===== src/rtl/fpu_arbiter_if.sv =====
// Bundle of request, FPU and response signals shared by the FPU arbiter and its clients.
// The arbiter takes the slave view; the requesters and the FPU together form the master view.
interface fpu_arbiter_if;
  logic        req0_valid;
  logic        req0_ready;
  logic [31:0] req0_a;
  logic [31:0] req0_b;
  logic [1:0]  req0_sel;

  logic        req1_valid;
  logic        req1_ready;
  logic [31:0] req1_a;
  logic [31:0] req1_b;
  logic [1:0]  req1_sel;

  logic [31:0] fpu_a;
  logic [31:0] fpu_b;
  logic [1:0]  fpu_sel;
  logic [31:0] fpu_out;

  logic [31:0] rsp_data;
  logic        rsp0_valid;
  logic        rsp1_valid;
  logic        rsp0_ready;
  logic        rsp1_ready;
  logic        busy;

  modport slave (
    input  req0_valid, req0_a, req0_b, req0_sel,
    input  req1_valid, req1_a, req1_b, req1_sel,
    input  fpu_out, rsp0_ready, rsp1_ready,
    output req0_ready, req1_ready,
    output fpu_a, fpu_b, fpu_sel,
    output rsp_data, rsp0_valid, rsp1_valid, busy
  );

  modport master (
    output req0_valid, req0_a, req0_b, req0_sel,
    output req1_valid, req1_a, req1_b, req1_sel,
    output fpu_out, rsp0_ready, rsp1_ready,
    input  req0_ready, req1_ready,
    input  fpu_a, fpu_b, fpu_sel,
    input  rsp_data, rsp0_valid, rsp1_valid, busy
  );
endinterface


===== src/rtl/fpu_arbiter.sv =====
// Round-robin arbiter sharing one fixed-latency, non-pipelined FPU between two requesters.
// Operands are held for the whole operation; the result is returned over a valid/ready handshake.
module fpu_arbiter #(
  parameter int FPU_LAT = 5,  // 1..15, and 2**CNT_W must exceed it
  parameter int CNT_W   = 4
) (
  input logic          clk,
  input logic          rst,
  fpu_arbiter_if.slave bus
);

  typedef enum logic [1:0] {
    IDLE = 2'd0,
    EXEC = 2'd1,
    DONE = 2'd2
  } state_t;

  localparam logic [CNT_W-1:0] CNT_LOAD = CNT_W'(FPU_LAT - 1);

  state_t           state;
  state_t           state_nx;
  logic [CNT_W-1:0] cnt;
  logic             owner;
  logic             last_grant;
  logic             grant_port;
  logic             grant;
  logic             capture;

  // A lone requester always wins; on a tie the port that lost last time goes.
  always_comb begin
    grant_port = bus.req1_valid;
    if (bus.req0_valid && bus.req1_valid) grant_port = ~last_grant;
  end

  // NOTE: every signal driven here gets a default first, so no path can infer a latch.
  always_comb begin
    state_nx       = state;
    grant          = 1'b0;
    capture        = 1'b0;
    bus.req0_ready = 1'b0;
    bus.req1_ready = 1'b0;
    bus.rsp0_valid = 1'b0;
    bus.rsp1_valid = 1'b0;
    bus.busy       = 1'b0;
    unique case (state)
      IDLE: begin
        // Ready is masked during reset so nothing looks accepted while the block is held.
        if ((bus.req0_valid || bus.req1_valid) && !rst) begin
          grant          = 1'b1;
          bus.req0_ready = ~grant_port;
          bus.req1_ready = grant_port;
          state_nx       = EXEC;
        end
      end
      EXEC: begin
        bus.busy = 1'b1;
        if (cnt == '0) begin
          capture  = 1'b1;
          state_nx = DONE;
        end
      end
      DONE: begin
        bus.busy       = 1'b1;
        bus.rsp0_valid = ~owner;
        bus.rsp1_valid = owner;
        if (owner ? bus.rsp1_ready : bus.rsp0_ready) state_nx = IDLE;
      end
      default: state_nx = IDLE;
    endcase
  end

  // NOTE: clocked state uses non-blocking assignments so every register samples pre-edge values.
  always_ff @(posedge clk or posedge rst) begin
    if (rst) state <= IDLE;
    else     state <= state_nx;
  end

  always_ff @(posedge clk or posedge rst) begin
    if (rst) begin
      cnt          <= '0;
      owner        <= 1'b0;
      last_grant   <= 1'b1;
      bus.fpu_a    <= '0;
      bus.fpu_b    <= '0;
      bus.fpu_sel  <= '0;
      bus.rsp_data <= '0;
    end else begin
      if (grant) begin
        owner       <= grant_port;
        last_grant  <= grant_port;
        bus.fpu_a   <= grant_port ? bus.req1_a   : bus.req0_a;
        bus.fpu_b   <= grant_port ? bus.req1_b   : bus.req0_b;
        bus.fpu_sel <= grant_port ? bus.req1_sel : bus.req0_sel;
        cnt         <= CNT_LOAD;
      end else if (state == EXEC && cnt != '0) begin
        cnt <= cnt - CNT_W'(1);
      end
      // FPU inputs stay untouched outside a grant, so they are stable for FPU_LAT cycles here.
      if (capture) bus.rsp_data <= bus.fpu_out;
    end
  end

endmodule

===== src/flat_wrapper.sv =====
// flat-port wrapper written by rule: the top's interface ports become plain ports
module fpu_arbiter_flat 
#(
  parameter int FPU_LAT = 5,                                       
  parameter int CNT_W   = 4
)
  (clk, rst, bus_req0_valid, bus_req0_a, bus_req0_b, bus_req0_sel, bus_req1_valid, bus_req1_a, bus_req1_b, bus_req1_sel, bus_fpu_out, bus_rsp0_ready, bus_rsp1_ready, bus_req0_ready, bus_req1_ready, bus_fpu_a, bus_fpu_b, bus_fpu_sel, bus_rsp_data, bus_rsp0_valid, bus_rsp1_valid, bus_busy);
  fpu_arbiter_if bus_i ();
  input logic clk;
  input logic rst;
  input wire logic [$bits(bus_i.req0_valid)-1:0] bus_req0_valid;
  input wire logic [$bits(bus_i.req0_a)-1:0] bus_req0_a;
  input wire logic [$bits(bus_i.req0_b)-1:0] bus_req0_b;
  input wire logic [$bits(bus_i.req0_sel)-1:0] bus_req0_sel;
  input wire logic [$bits(bus_i.req1_valid)-1:0] bus_req1_valid;
  input wire logic [$bits(bus_i.req1_a)-1:0] bus_req1_a;
  input wire logic [$bits(bus_i.req1_b)-1:0] bus_req1_b;
  input wire logic [$bits(bus_i.req1_sel)-1:0] bus_req1_sel;
  input wire logic [$bits(bus_i.fpu_out)-1:0] bus_fpu_out;
  input wire logic [$bits(bus_i.rsp0_ready)-1:0] bus_rsp0_ready;
  input wire logic [$bits(bus_i.rsp1_ready)-1:0] bus_rsp1_ready;
  output wire logic [$bits(bus_i.req0_ready)-1:0] bus_req0_ready;
  output wire logic [$bits(bus_i.req1_ready)-1:0] bus_req1_ready;
  output wire logic [$bits(bus_i.fpu_a)-1:0] bus_fpu_a;
  output wire logic [$bits(bus_i.fpu_b)-1:0] bus_fpu_b;
  output wire logic [$bits(bus_i.fpu_sel)-1:0] bus_fpu_sel;
  output wire logic [$bits(bus_i.rsp_data)-1:0] bus_rsp_data;
  output wire logic [$bits(bus_i.rsp0_valid)-1:0] bus_rsp0_valid;
  output wire logic [$bits(bus_i.rsp1_valid)-1:0] bus_rsp1_valid;
  output wire logic [$bits(bus_i.busy)-1:0] bus_busy;
  assign bus_i.req0_valid = bus_req0_valid;
  assign bus_i.req0_a = bus_req0_a;
  assign bus_i.req0_b = bus_req0_b;
  assign bus_i.req0_sel = bus_req0_sel;
  assign bus_i.req1_valid = bus_req1_valid;
  assign bus_i.req1_a = bus_req1_a;
  assign bus_i.req1_b = bus_req1_b;
  assign bus_i.req1_sel = bus_req1_sel;
  assign bus_i.fpu_out = bus_fpu_out;
  assign bus_i.rsp0_ready = bus_rsp0_ready;
  assign bus_i.rsp1_ready = bus_rsp1_ready;
  assign bus_req0_ready = bus_i.req0_ready;
  assign bus_req1_ready = bus_i.req1_ready;
  assign bus_fpu_a = bus_i.fpu_a;
  assign bus_fpu_b = bus_i.fpu_b;
  assign bus_fpu_sel = bus_i.fpu_sel;
  assign bus_rsp_data = bus_i.rsp_data;
  assign bus_rsp0_valid = bus_i.rsp0_valid;
  assign bus_rsp1_valid = bus_i.rsp1_valid;
  assign bus_busy = bus_i.busy;
  fpu_arbiter #(.FPU_LAT(FPU_LAT), .CNT_W(CNT_W)) u_core (.clk(clk), .rst(rst), .bus(bus_i));
endmodule

===== config.mk =====
export PLATFORM = ihp-sg13g2
export DESIGN_NAME = fpu_arbiter_flat
export DESIGN_NICKNAME = d
export VERILOG_FILES = /design/src/rtl/fpu_arbiter_if.sv /design/src/rtl/fpu_arbiter.sv /design/src/flat_wrapper.sv
export SDC_FILE = /design/constraint.sdc
export NUM_CORES = 1
export LEC_CHECK = 0
export ABC_CLOCK_PERIOD_IN_PS = 5800
export BUFFER_PORTS_ARGS = -buffer_cell sg13g2_buf_2
export CAP_MARGIN = 20
export CORE_UTILIZATION = 50
export CTS_BUF_LIST = sg13g2_buf_16
export DETAILED_ROUTE_END_ITERATION = 10
export GPL_ROUTABILITY_DRIVEN = 0
export PLACE_DENSITY_LB_ADDON = 0.2
export SLEW_MARGIN = 10
export SYNTH_ARGS = -nofsm -noshare
export SYNTH_HDL_FRONTEND = slang
export SYNTH_SLANG_ARGS = --single-unit

===== constraint.sdc =====
create_clock -name clk -period 5.8 [get_ports clk]
set_input_delay 1.45 -clock clk [delete_from_list [all_inputs] [get_ports clk]]
set_output_delay 1.45 -clock clk [all_outputs]
set_load 0.005 [all_outputs]

===== ihp-sg13g2_excerpts/config.mk =====
# Some lines of ihp-sg13g2/config.mk
# A value set with ?= is a default, which the design's own settings replace.
export DONT_USE_CELLS += \
sg13g2_lgcp_1 \
sg13g2_sighold \
sg13g2_slgcp_1 \
sg13g2_dfrbp_2
export CORE_MARGIN ?= 17.5
export PLACE_DENSITY ?= 0.65
export MIN_ROUTING_LAYER    ?= Metal2
export MAX_ROUTING_LAYER    ?= Metal5

===== ihp-sg13g2_excerpts/tech.lef =====
# Some lines of ihp-sg13g2/lef/sg13g2_tech.lef
LAYER Metal1
  TYPE ROUTING ;
  DIRECTION HORIZONTAL ;
  PITCH 0.42 ;
  WIDTH 0.16 ;
END Metal1
LAYER Metal2
  TYPE ROUTING ;
  DIRECTION VERTICAL ;
  PITCH 0.48 ;
  WIDTH 0.20 ;
END Metal2
LAYER Metal3
  TYPE ROUTING ;
  DIRECTION HORIZONTAL ;
  PITCH 0.42 ;
  WIDTH 0.20 ;
END Metal3
LAYER Metal4
  TYPE ROUTING ;
  DIRECTION VERTICAL ;
  PITCH 0.48 ;
  WIDTH 0.20 ;
END Metal4
LAYER Metal5
  TYPE ROUTING ;
  DIRECTION HORIZONTAL ;
  PITCH 0.42 ;
  WIDTH 0.20 ;
END Metal5
# Some lines of ihp-sg13g2/lef/sg13g2_stdcell.lef
SITE CoreSite
  CLASS CORE ;
  SIZE 0.48 BY 3.78 ;
END CoreSite

===== ihp-sg13g2_excerpts/setRC.tcl =====
# Some lines of ihp-sg13g2/setRC.tcl
# kohm/um and pF/um, for estimates until the routed wires are extracted.
set_layer_rc -layer Metal2 -resistance 2.53519E-03 -capacitance 1.69121E-04
set_layer_rc -layer Metal3 -resistance 1.54329E-03 -capacitance 1.82832E-04
set_layer_rc -layer Metal4 -resistance 6.31424E-04 -capacitance 1.66454E-04
set_layer_rc -layer Metal5 -resistance 6.84051E-04 -capacitance 8.57431E-05
set_wire_rc -signal -resistance 2.07259E-03 -capacitance 1.73072E-04
set_wire_rc -clock -resistance 2.48603E-03 -capacitance 1.44812E-04

===== ihp-sg13g2_excerpts/cells.lib =====
/* Parts of the Liberty data used for synthesis and timing (excerpt, values as in the source).
   Cells: for some kinds of gate, the type with the most instances after synthesis (run 1). It also
   covers part of the worst setup path after layout (run 1). Some of that path's arcs have their
   delay table, with only the index points near the path's slews and loads. The other tables are
   samples, cut to their first index points. Other cells, attributes and tables are omitted. */
/* ihp-sg13g2/lib/sg13g2_stdcell_typ_1p20V_25C.lib */
library (sg13g2_stdcell_typ_1p20V_25C) {
  delay_model : table_lookup;
  capacitive_load_unit (1,pf);
  leakage_power_unit : "1pW";
  time_unit : "1ns";
  voltage_unit : "1V";
  nom_temperature : 25;
  nom_voltage : 1.2;
  operating_conditions (sg13g2_stdcell_typ_1p20V_25C) {
    process : 1;
    temperature : 25;
    voltage : 1.2;
  }
  lu_table_template (TIMING_DELAY_7x7ds1) {
    variable_1 : input_net_transition;
    variable_2 : total_output_net_capacitance;
  }
  power_lut_template (passive_POWER_7x1ds1) {
    variable_1 : input_transition_time;
  }
  cell (sg13g2_and3_1) {
    area : 12.7008;
    pin (X) {
      direction : "output";
      function : "(A*B*C)";
      timing () {
        related_pin : "B";
        timing_sense : positive_unate;
        timing_type : combinational;
        cell_rise (TIMING_DELAY_7x7ds1) {
          index_1 ("0.0186, 0.0966, 0.174");
          index_2 ("0.001, 0.0234");
          values ( \
            "0.0991048, 0.174572", \
            "0.129781, 0.205969", \
            "0.152556, 0.230409" \
          );
        }
      }
    }
    pin (A) {
      direction : "input";
      capacitance : 0.00253572;
    }
    pin (B) {
      direction : "input";
      capacitance : 0.00251441;
    }
    pin (C) {
      direction : "input";
      capacitance : 0.00252248;
    }
  }
  cell (sg13g2_buf_1) {
    area : 7.2576;
    pin (X) {
      direction : "output";
      function : "A";
      timing () {
        related_pin : "A";
        timing_sense : positive_unate;
        timing_type : combinational;
        cell_rise (TIMING_DELAY_7x7ds1) {
          index_1 ("0.0966, 0.174, 0.3294, 0.6408");
          index_2 ("0.0234, 0.039, 0.0648");
          values ( \
            "0.149228, 0.192875, 0.26469", \
            "0.170779, 0.214343, 0.286279", \
            "0.202704, 0.246186, 0.317797", \
            "0.249008, 0.292117, 0.363637" \
          );
        }
      }
    }
    pin (A) {
      direction : "input";
      capacitance : 0.00226339;
    }
  }
  cell (sg13g2_buf_2) {
    area : 9.072;
    cell_leakage_power : 181.545;
    pin (X) {
      direction : "output";
      function : "A";
      timing () {
        related_pin : "A";
        timing_sense : positive_unate;
        timing_type : combinational;
        cell_rise (TIMING_DELAY_7x7ds1) {
          index_1 ("0.0186, 0.0966");
          index_2 ("0.001, 0.0468");
          values ( \
            "0.0560683, 0.126202", \
            "0.0935084, 0.164723" \
          );
        }
        cell_fall (TIMING_DELAY_7x7ds1) {
          index_1 ("0.0186, 0.0966, 0.174");
          index_2 ("0.001, 0.0468");
          values ( \
            "0.0610477, 0.122568", \
            "0.0973287, 0.160149", \
            "0.121182, 0.185907" \
          );
        }
      }
    }
    pin (A) {
      direction : "input";
      capacitance : 0.00261926;
    }
  }
  cell (sg13g2_dfrbpq_1) {
    area : 48.9888;
    cell_leakage_power : 510.516;
    pin (Q) {
      direction : "output";
      function : "IQ";
    }
    pin (CLK) {
      direction : "input";
      capacitance : 0.00276968;
      internal_power () {
        rise_power (passive_POWER_7x1ds1) {
          index_1 ("0.0186, 0.0966, 0.174");
          values ( \
            "0.0110468, 0.0106605, 0.0106869" \
          );
        }
      }
    }
    pin (D) {
      direction : "input";
      capacitance : 0.00141962;
    }
    pin (RESET_B) {
      direction : "input";
      capacitance : 0.00508666;
    }
    ff (IQ,IQN) {
      clear : "RESET_B'";
      clocked_on : "CLK";
      next_state : "D";
    }
  }
  cell (sg13g2_nand4_1) {
    area : 10.8864;
    cell_leakage_power : 91.5718;
    pin (Y) {
      direction : "output";
      function : "!(A*B*C*D)";
    }
    pin (A) {
      direction : "input";
      capacitance : 0.00287103;
    }
    pin (B) {
      direction : "input";
      capacitance : 0.00301034;
    }
    pin (C) {
      direction : "input";
      capacitance : 0.00302907;
    }
    pin (D) {
      direction : "input";
      capacitance : 0.00299934;
    }
  }
  cell (sg13g2_nor3_2) {
    area : 16.3296;
    pin (Y) {
      direction : "output";
      function : "!(A+B+C)";
      timing () {
        related_pin : "C";
        timing_sense : negative_unate;
        timing_type : combinational;
        cell_rise (TIMING_DELAY_7x7ds1) {
          index_1 ("0.0186, 0.0966");
          index_2 ("0.001, 0.0468, 0.078");
          values ( \
            "0.0462979, 0.253526, 0.390759", \
            "0.0695274, 0.282839, 0.420789" \
          );
        }
      }
    }
    pin (A) {
      direction : "input";
      capacitance : 0.00575969;
    }
    pin (B) {
      direction : "input";
      capacitance : 0.0057518;
    }
    pin (C) {
      direction : "input";
      capacitance : 0.00557185;
    }
  }
  cell (sg13g2_o21ai_1) {
    area : 9.072;
    cell_leakage_power : 126.64;
    pin (Y) {
      direction : "output";
      function : "!((A1+A2)*B1)";
    }
    pin (A1) {
      direction : "input";
      capacitance : 0.00337155;
    }
    pin (A2) {
      direction : "input";
      capacitance : 0.0033406;
    }
    pin (B1) {
      direction : "input";
      capacitance : 0.00320963;
    }
  }
}

# Cells and area after synthesis (run 1), for the excerpt's cell types
synth_cells_by_type:
  columns: ["cell_type", "n", "area_um2"]
  rows:
  - ["nand4_1", 132, 1437.0]
  - ["dfrbpq_1", 106, 5192.8]
  - ["o21ai_1", 70, 635.0]
  - ["buf_2", 33, 299.4]
  - ["buf_1", 13, 94.3]
  - ["and3_1", 2, 25.4]
  - ["nor3_2", 1, 16.3]
  - ["types not in the excerpt (21)", 152, 1977.7]
  - ["all cells", 509, 9678.0]

# Cell delays on the worst setup path of the routed design (run 1)
# With extracted wires. A load is pins plus wire; the timer also models wire resistance, so a delay can differ from the table's value at that load.
layout_path_start:
  path_kind: "input port to output port"
  port_arrival_ns: 1.4500
layout_arcs:
  columns: ["cell_type", "arc", "edge_in_out", "input_wire_delay_ns", "in_slew_ns", "fanout", "load_pF", "arc_delay_ns", "t_out_ns"]
  rows:
  - ["buf_2", "A->X", "fall->fall", 0.0000, 0.0001, 3, 0.0132, 0.0686, 1.5187]
  - ["nor3_2", "C->Y", "fall->rise", 0.0001, 0.0317, 8, 0.0349, 0.2042, 1.7230]
  - ["buf_1", "A->X", "rise->rise", 0.0004, 0.2454, 8, 0.0370, 0.2228, 1.9462]
  - ["and3_1", "B->X", "rise->rise", 0.0003, 0.1570, 2, 0.0096, 0.1774, 2.1239]
  - ["buf_2", "A->X", "rise->rise", 0.0001, 0.0575, 1, 0.0111, 0.0902, 2.2142]
layout_capture:
  arrival_ns: 2.2145
  required_ns: 4.3500
  slack_ns: 2.1355

==> reports/metrics.csv, run 1 <==
metric,value,unit
status,finished with violations,
violations,max-fanout violations,
wl_metal4,825,um
synth-seq-area-share,0.537,
hp-class,flop to flop,
fin_crit_sh,0.632,
synthDistinctLibCells,28,
worstSetupEndpointType,primary output,
die-height,174,um
vias,5353,
drtPass1Iterations,4,
drive_gt1_frac,0.356,
fmax,0.273,GHz
p_per_area,237,nW/um2
grt_max_degree,17,
cp_max_fo,8,
cts_resized,0,
fin_skew,0.00345,ns
maxCapViolCount,0,
synth_xor_area_frac,0,
grt_usage,0.115,
cts_buffers,17,
finalSetupViolCount,0,
cp-start-kind,input port,
drtIter0Drc,375,
synthesis.nets,679,
max_slew_margin,0.897,
wirelength,25900,um
fanout_violations,1,
ys_seq_elements,106,
htreeDepth,4,
wl_metal3,11700,um
synthFlopType,dfrbpq_1,
ir_drop,2.20,mV
grt_pass1_wl,40100,um
cts.sinks,106,
synth-compound-area-share,0.0694,
clk_latency,0.21,ns
rsz0062_at_grt,no,
cts_buffer_depth,2,
routed_via_density,6.38,
antenna_found_initial,0,
die_area,30300,um2
taps,0,
mostFrequentLayoutCell,buf_2,
final_cell_area,12800,um2
tightest_slew,0.258,ns
synth_comb_area_leader,simple AND/OR/NAND/NOR gates,
start_util,0.513,
fin_crit,3.66,ns
synthSimpleGateAreaFrac,0.240,
diodes,0,
core_area,18900,um2
yosysWarningCount,1,
io_buffers,272,
netlist_instances,509,
pin_count,273,
post-cts-setup-buffers,0,
hold_buffers,0,
slew_violations,0,
antenna_left,0,
clk_root_buffer_cell,buf_16,
dp_hpwl,21500,um
dieWidth,174,um
crit_arrival,2.21,ns
final-hold-violation-count,0,
synth.mux.area_fraction,0.0624,
wl_metal2,13400,um
floorplan.rows,36,
post_drt_wl_per_cell,30.9,um
cts_tree,built,
mostFrequentLayoutCells,"272 x buf_2, 132 x nand4_1, 106 x dfrbpq_1",
required,4.35,ns
p_leak,477,nW
layout.nets,1005,
syn_avg_cell_area,19.0,um2
grt_pass1_vias,5655,
grt_overflow_total,0,
syn2layout_area_growth,32.5,%
placed_area,12000,um2
drc,0,
crit_type,input port to primary output,
synth_area,9680,um2
tns,0,ns
clk_pin_slew_worst_paths,0.03,ns
-- synthesized netlist by cell type, types with 2 or more instances --
master    number  share of area
dfrbpq_1     106           0.54
o21ai_1       70          0.066
nor2_1         5         0.0037
a21oi_1        4         0.0037
buf_4         12          0.018
nand3_1       67          0.063
inv_1          4         0.0022
nand2_1        2         0.0015
nand4_1      132           0.15
and3_1         2         0.0026
mux2_1        30          0.056
nor3_1         2         0.0019
buf_2         33          0.031
buf_8          7          0.017
buf_1         13         0.0097
nand2b_1       4         0.0037
buf_16         3          0.014
mux2_2         3         0.0062
-- sequential cells by signal, summed over array words and instances (netlist names) --
| name | flops |
|---|---|
| u_core.state | 2 |
| u_core.bus.fpu_a | 32 |
| u_core.owner | 1 |
| u_core.last_grant | 1 |
| u_core.bus.fpu_b | 32 |
| u_core.bus.rsp_data | 32 |
| u_core.cnt | 4 |
| u_core.bus.fpu_sel | 2 |
-- final cells by class --
class / instances / area, um2
fillers: 902 / 6050
multi-input cells: 331 / 3590
flip-flops and latches: 106 / 5190
clock buffers: 17 / 771
repair buffers: 375 / 3220
clock inverters: 6 / 32.7
inverters: 4 / 21.8
-- worst paths after layout --
check | start | to | slack (ns) | depth (start not counted)
hold / removal | u_core.bus.fpu_b[18]$_DFFE_PP0P_ | u_core.bus.fpu_b[18]$_DFFE_PP0P_ | 0.31 | 2
min in group asynchronous | rst | u_core.bus.fpu_b[17]$_DFFE_PP0P_ | 1.65 | 2
hold reg to reg | u_core.bus.fpu_b[18]$_DFFE_PP0P_ | u_core.bus.fpu_b[18]$_DFFE_PP0P_ | 0.31 | 2
max in group asynchronous | rst | u_core.bus.fpu_a[20]$_DFFE_PP0P_ | 3.23 | 6
setup reg to reg | u_core.state[1]$_DFFE_PP0P_ | u_core.bus.fpu_a[11]$_DFFE_PP0P_ | 4.14 | 8
setup / recovery | rst | bus_req1_ready | 2.14 | 5
-- logic make-up after synthesis --
logic type / count (synthesis)
compound gates: 74
buf+inv: 72
flops: 106
mux: 33
simple gates: 224
-- report_power, final --
group,switching [mW],internal (mW)
combinational,0.399,0.410
sequential,0.129,1.46
clock,0.206,0.426
-- critical path, cell delays in order --
cell    delay, ns
buf_2        0.07
nor3_2       0.20
buf_1        0.22
and3_1       0.18
buf_2        0.09
-- routing by layer --
layer	GRT usage	part of all wire
Metal3	0.179	0.45
Metal2	0.290	0.52
Metal4	0.00239	0.032
Metal5	0	0
-- metrics by stage --
stage	setup slack [ns]	utilization	hold slack (ns)	cells	power, mW
floorplan	2.32	-	0.283	509	2.06
global placement	2.18	0.637	0.296	816	2.39
detailed placement	2.15	0.637	0.304	816	2.41
CTS	2.15	0.680	0.312	839	3.05
global route	2.09	0.680	0.327	839	3.18
finish	2.14	0.680	0.307	839	3.04
(Power assumes the default switching activity.)
==> run 2: changes to the inputs <==
ABC_CLOCK_PERIOD_IN_PS = 3200   (was 5800)
CORE_UTILIZATION = 44   (was 50)
clock period = 3.2 ns   (was 5.8 ns; I/O delays follow)
==> reports/metrics.csv, run 2 (synthesis results as in run 1) <==
metric,value,unit
grt_pass1_vias,5593,
required,2.40,ns
hp-start,u_core.bus.fpu_b[23]$_DFFE_PP0P_,
cts_tree,built,
r2r-start,u_core.state[1]$_DFFE_PP0P_,
post-cts-setup-buffers,0,
clk_pin_slew_worst_paths,0.02,ns
finalSetupViolCount,0,
antenna_found_initial,0,
drive_gt1_frac,0.357,
grt_usage,0.107,
fin_crit,2.18,ns
wl_metal2,14900,um
dieWidth,183,um
holdPathStages,2,
diodes,0,
crit_type,input port to primary output,
rsz0062_at_grt,no,
layout.nets,1006,
path_common_cell,buf_2,
max_slew_margin,0.833,
pin_count,273,
mostFrequentLayoutCells,"273 x buf_2, 132 x nand4_1, 106 x dfrbpq_1",
slew_violations,0,
htreeDepth,4,
clk_latency,0.22,ns
clk_root_buffer_cell,buf_16,
reg2reg_depth,8,
n_fill_cell,1121,
cp_slowest_cell,buf_1,
fmax,0.460,GHz
start_util,0.456,
tns,0,ns
crit_arrival,1.38,ns
die-height,183,um
cp-start-kind,input port,
hold_end,u_core.bus.fpu_b[23]$_DFFE_PP0P_,
routed_via_density,6.35,
antenna_left,0,
taps,0,
grt_max_degree,17,
wl_metal4,1050,um
violations,max-fanout violations,
floorplan.rows,38,
ir_drop,3.61,mV
cts_buffer_depth,2,
drtPass1Iterations,4,
finalPower,5.53,mW
syn2layout_area_growth,32.6,%
tightest_slew,0.420,ns
hp-class,flop to flop,
post_drt_wl_per_cell,32.7,um
reg2reg_slack,1.58,ns
grt_overflow_total,0,
vias,5330,
p_leak,616,nW
maxCapViolCount,0,
critPathMaxStageDelay,0.18,ns
wl_metal3,11500,um
cts.sinks,106,
drtIter0Drc,317,
fin_skew,0.0114,ns
hold_buffers,0,
cts_buffers,17,
cts_resized,0,
drc,0,
fanout_violations,1,
io_buffers,272,
p_per_area,431,nW/um2
reg_top3,"u_core.bus.fpu_a: 32 flops, u_core.bus.fpu_b: 32 flops, u_core.bus.rsp_data: 32 flops",
startpoint,rst,
status,finished with violations,
grt_pass1_wl,40600,um
cp_cell_sequence,buf_2 > nor3_2 > buf_1 > and3_1 > buf_2,
reg2reg_to,u_core.bus.fpu_a[4]$_DFFE_PP0P_,
final-hold-violation-count,0,
die_area,33600,um2
fin_crit_sh,0.680,
mostFrequentLayoutCell,buf_2,
wirelength,27500,um
dp_hpwl,22800,um
cp_max_fo,8,
worstSetupEndpointType,primary output,
core_area,21200,um2
[run 2: changes by cell type in the layout (fill, tap and decap cells not counted), sizes merged]
cell	delta
buf	+1
[run 2: report_power, final]
part	switching [mW]	total [mW]	internal (mW)
logic	0.747	1.49	0.746
registers	0.238	2.89	2.65
clock network	0.377	1.15	0.772
total	1.36	5.53	4.17
[run 2: area by class of cell]
type / count / area [um2] / share of cell area
Sequential cell: 106 / 5190 / 0.405
Multi-Input combinational cell: 331 / 3590 / 0.280
Clock buffer: 17 / 771 / 0.0601
Clock inverter: 6 / 32.7 / 0.00254
Timing Repair Buffer: 376 / 3220 / 0.251
Inverter: 4 / 21.8 / 0.00170
[run 2: worst max path at each step]
stage                                                 end  slack, ns  cells past startpoint
after floorplan           u_core.bus.fpu_a[0]$_DFFE_PP0P_       0.37                      1
after global placement                     bus_req0_ready       1.02                      5
after detailed placement  u_core.bus.fpu_a[4]$_DFFE_PP0P_       0.99                      9
after CTS                                  bus_req0_ready       1.03                      5
after global routing                       bus_req1_ready       0.98                      5
final                                      bus_req0_ready       1.02                      5
[run 2: per-stage QoR]
stage               setup WS (ns)   util  cells  hold WS (ns)  cell area (um2)
finish                       1.02  0.604    840         0.310            12800
global route                0.976  0.604    840         0.332            12800
CTS                          1.03  0.604    840         0.313            12800
detailed placement          0.991  0.567    817         0.305            12000
floorplan                   0.370      -    509         0.283             9680
global placement             1.02  0.567    817         0.299            12000
[run 2: worst max-delay path: cells and delay by family]
family                 cells  cell delay [ns]
buffers and inverters      3             0.33
and+or+nand+nor            2             0.24
[run 2: per-layer routing]
layer | track usage | vias up | part of all wire
Metal2 | 0.272 | 2465 | 0.54
Metal5 | 0 | - | 0
Metal3 | 0.163 | 175 | 0.42
Metal1 | - | 2690 | -
Metal4 | 0.00681 | 0 | 0.038
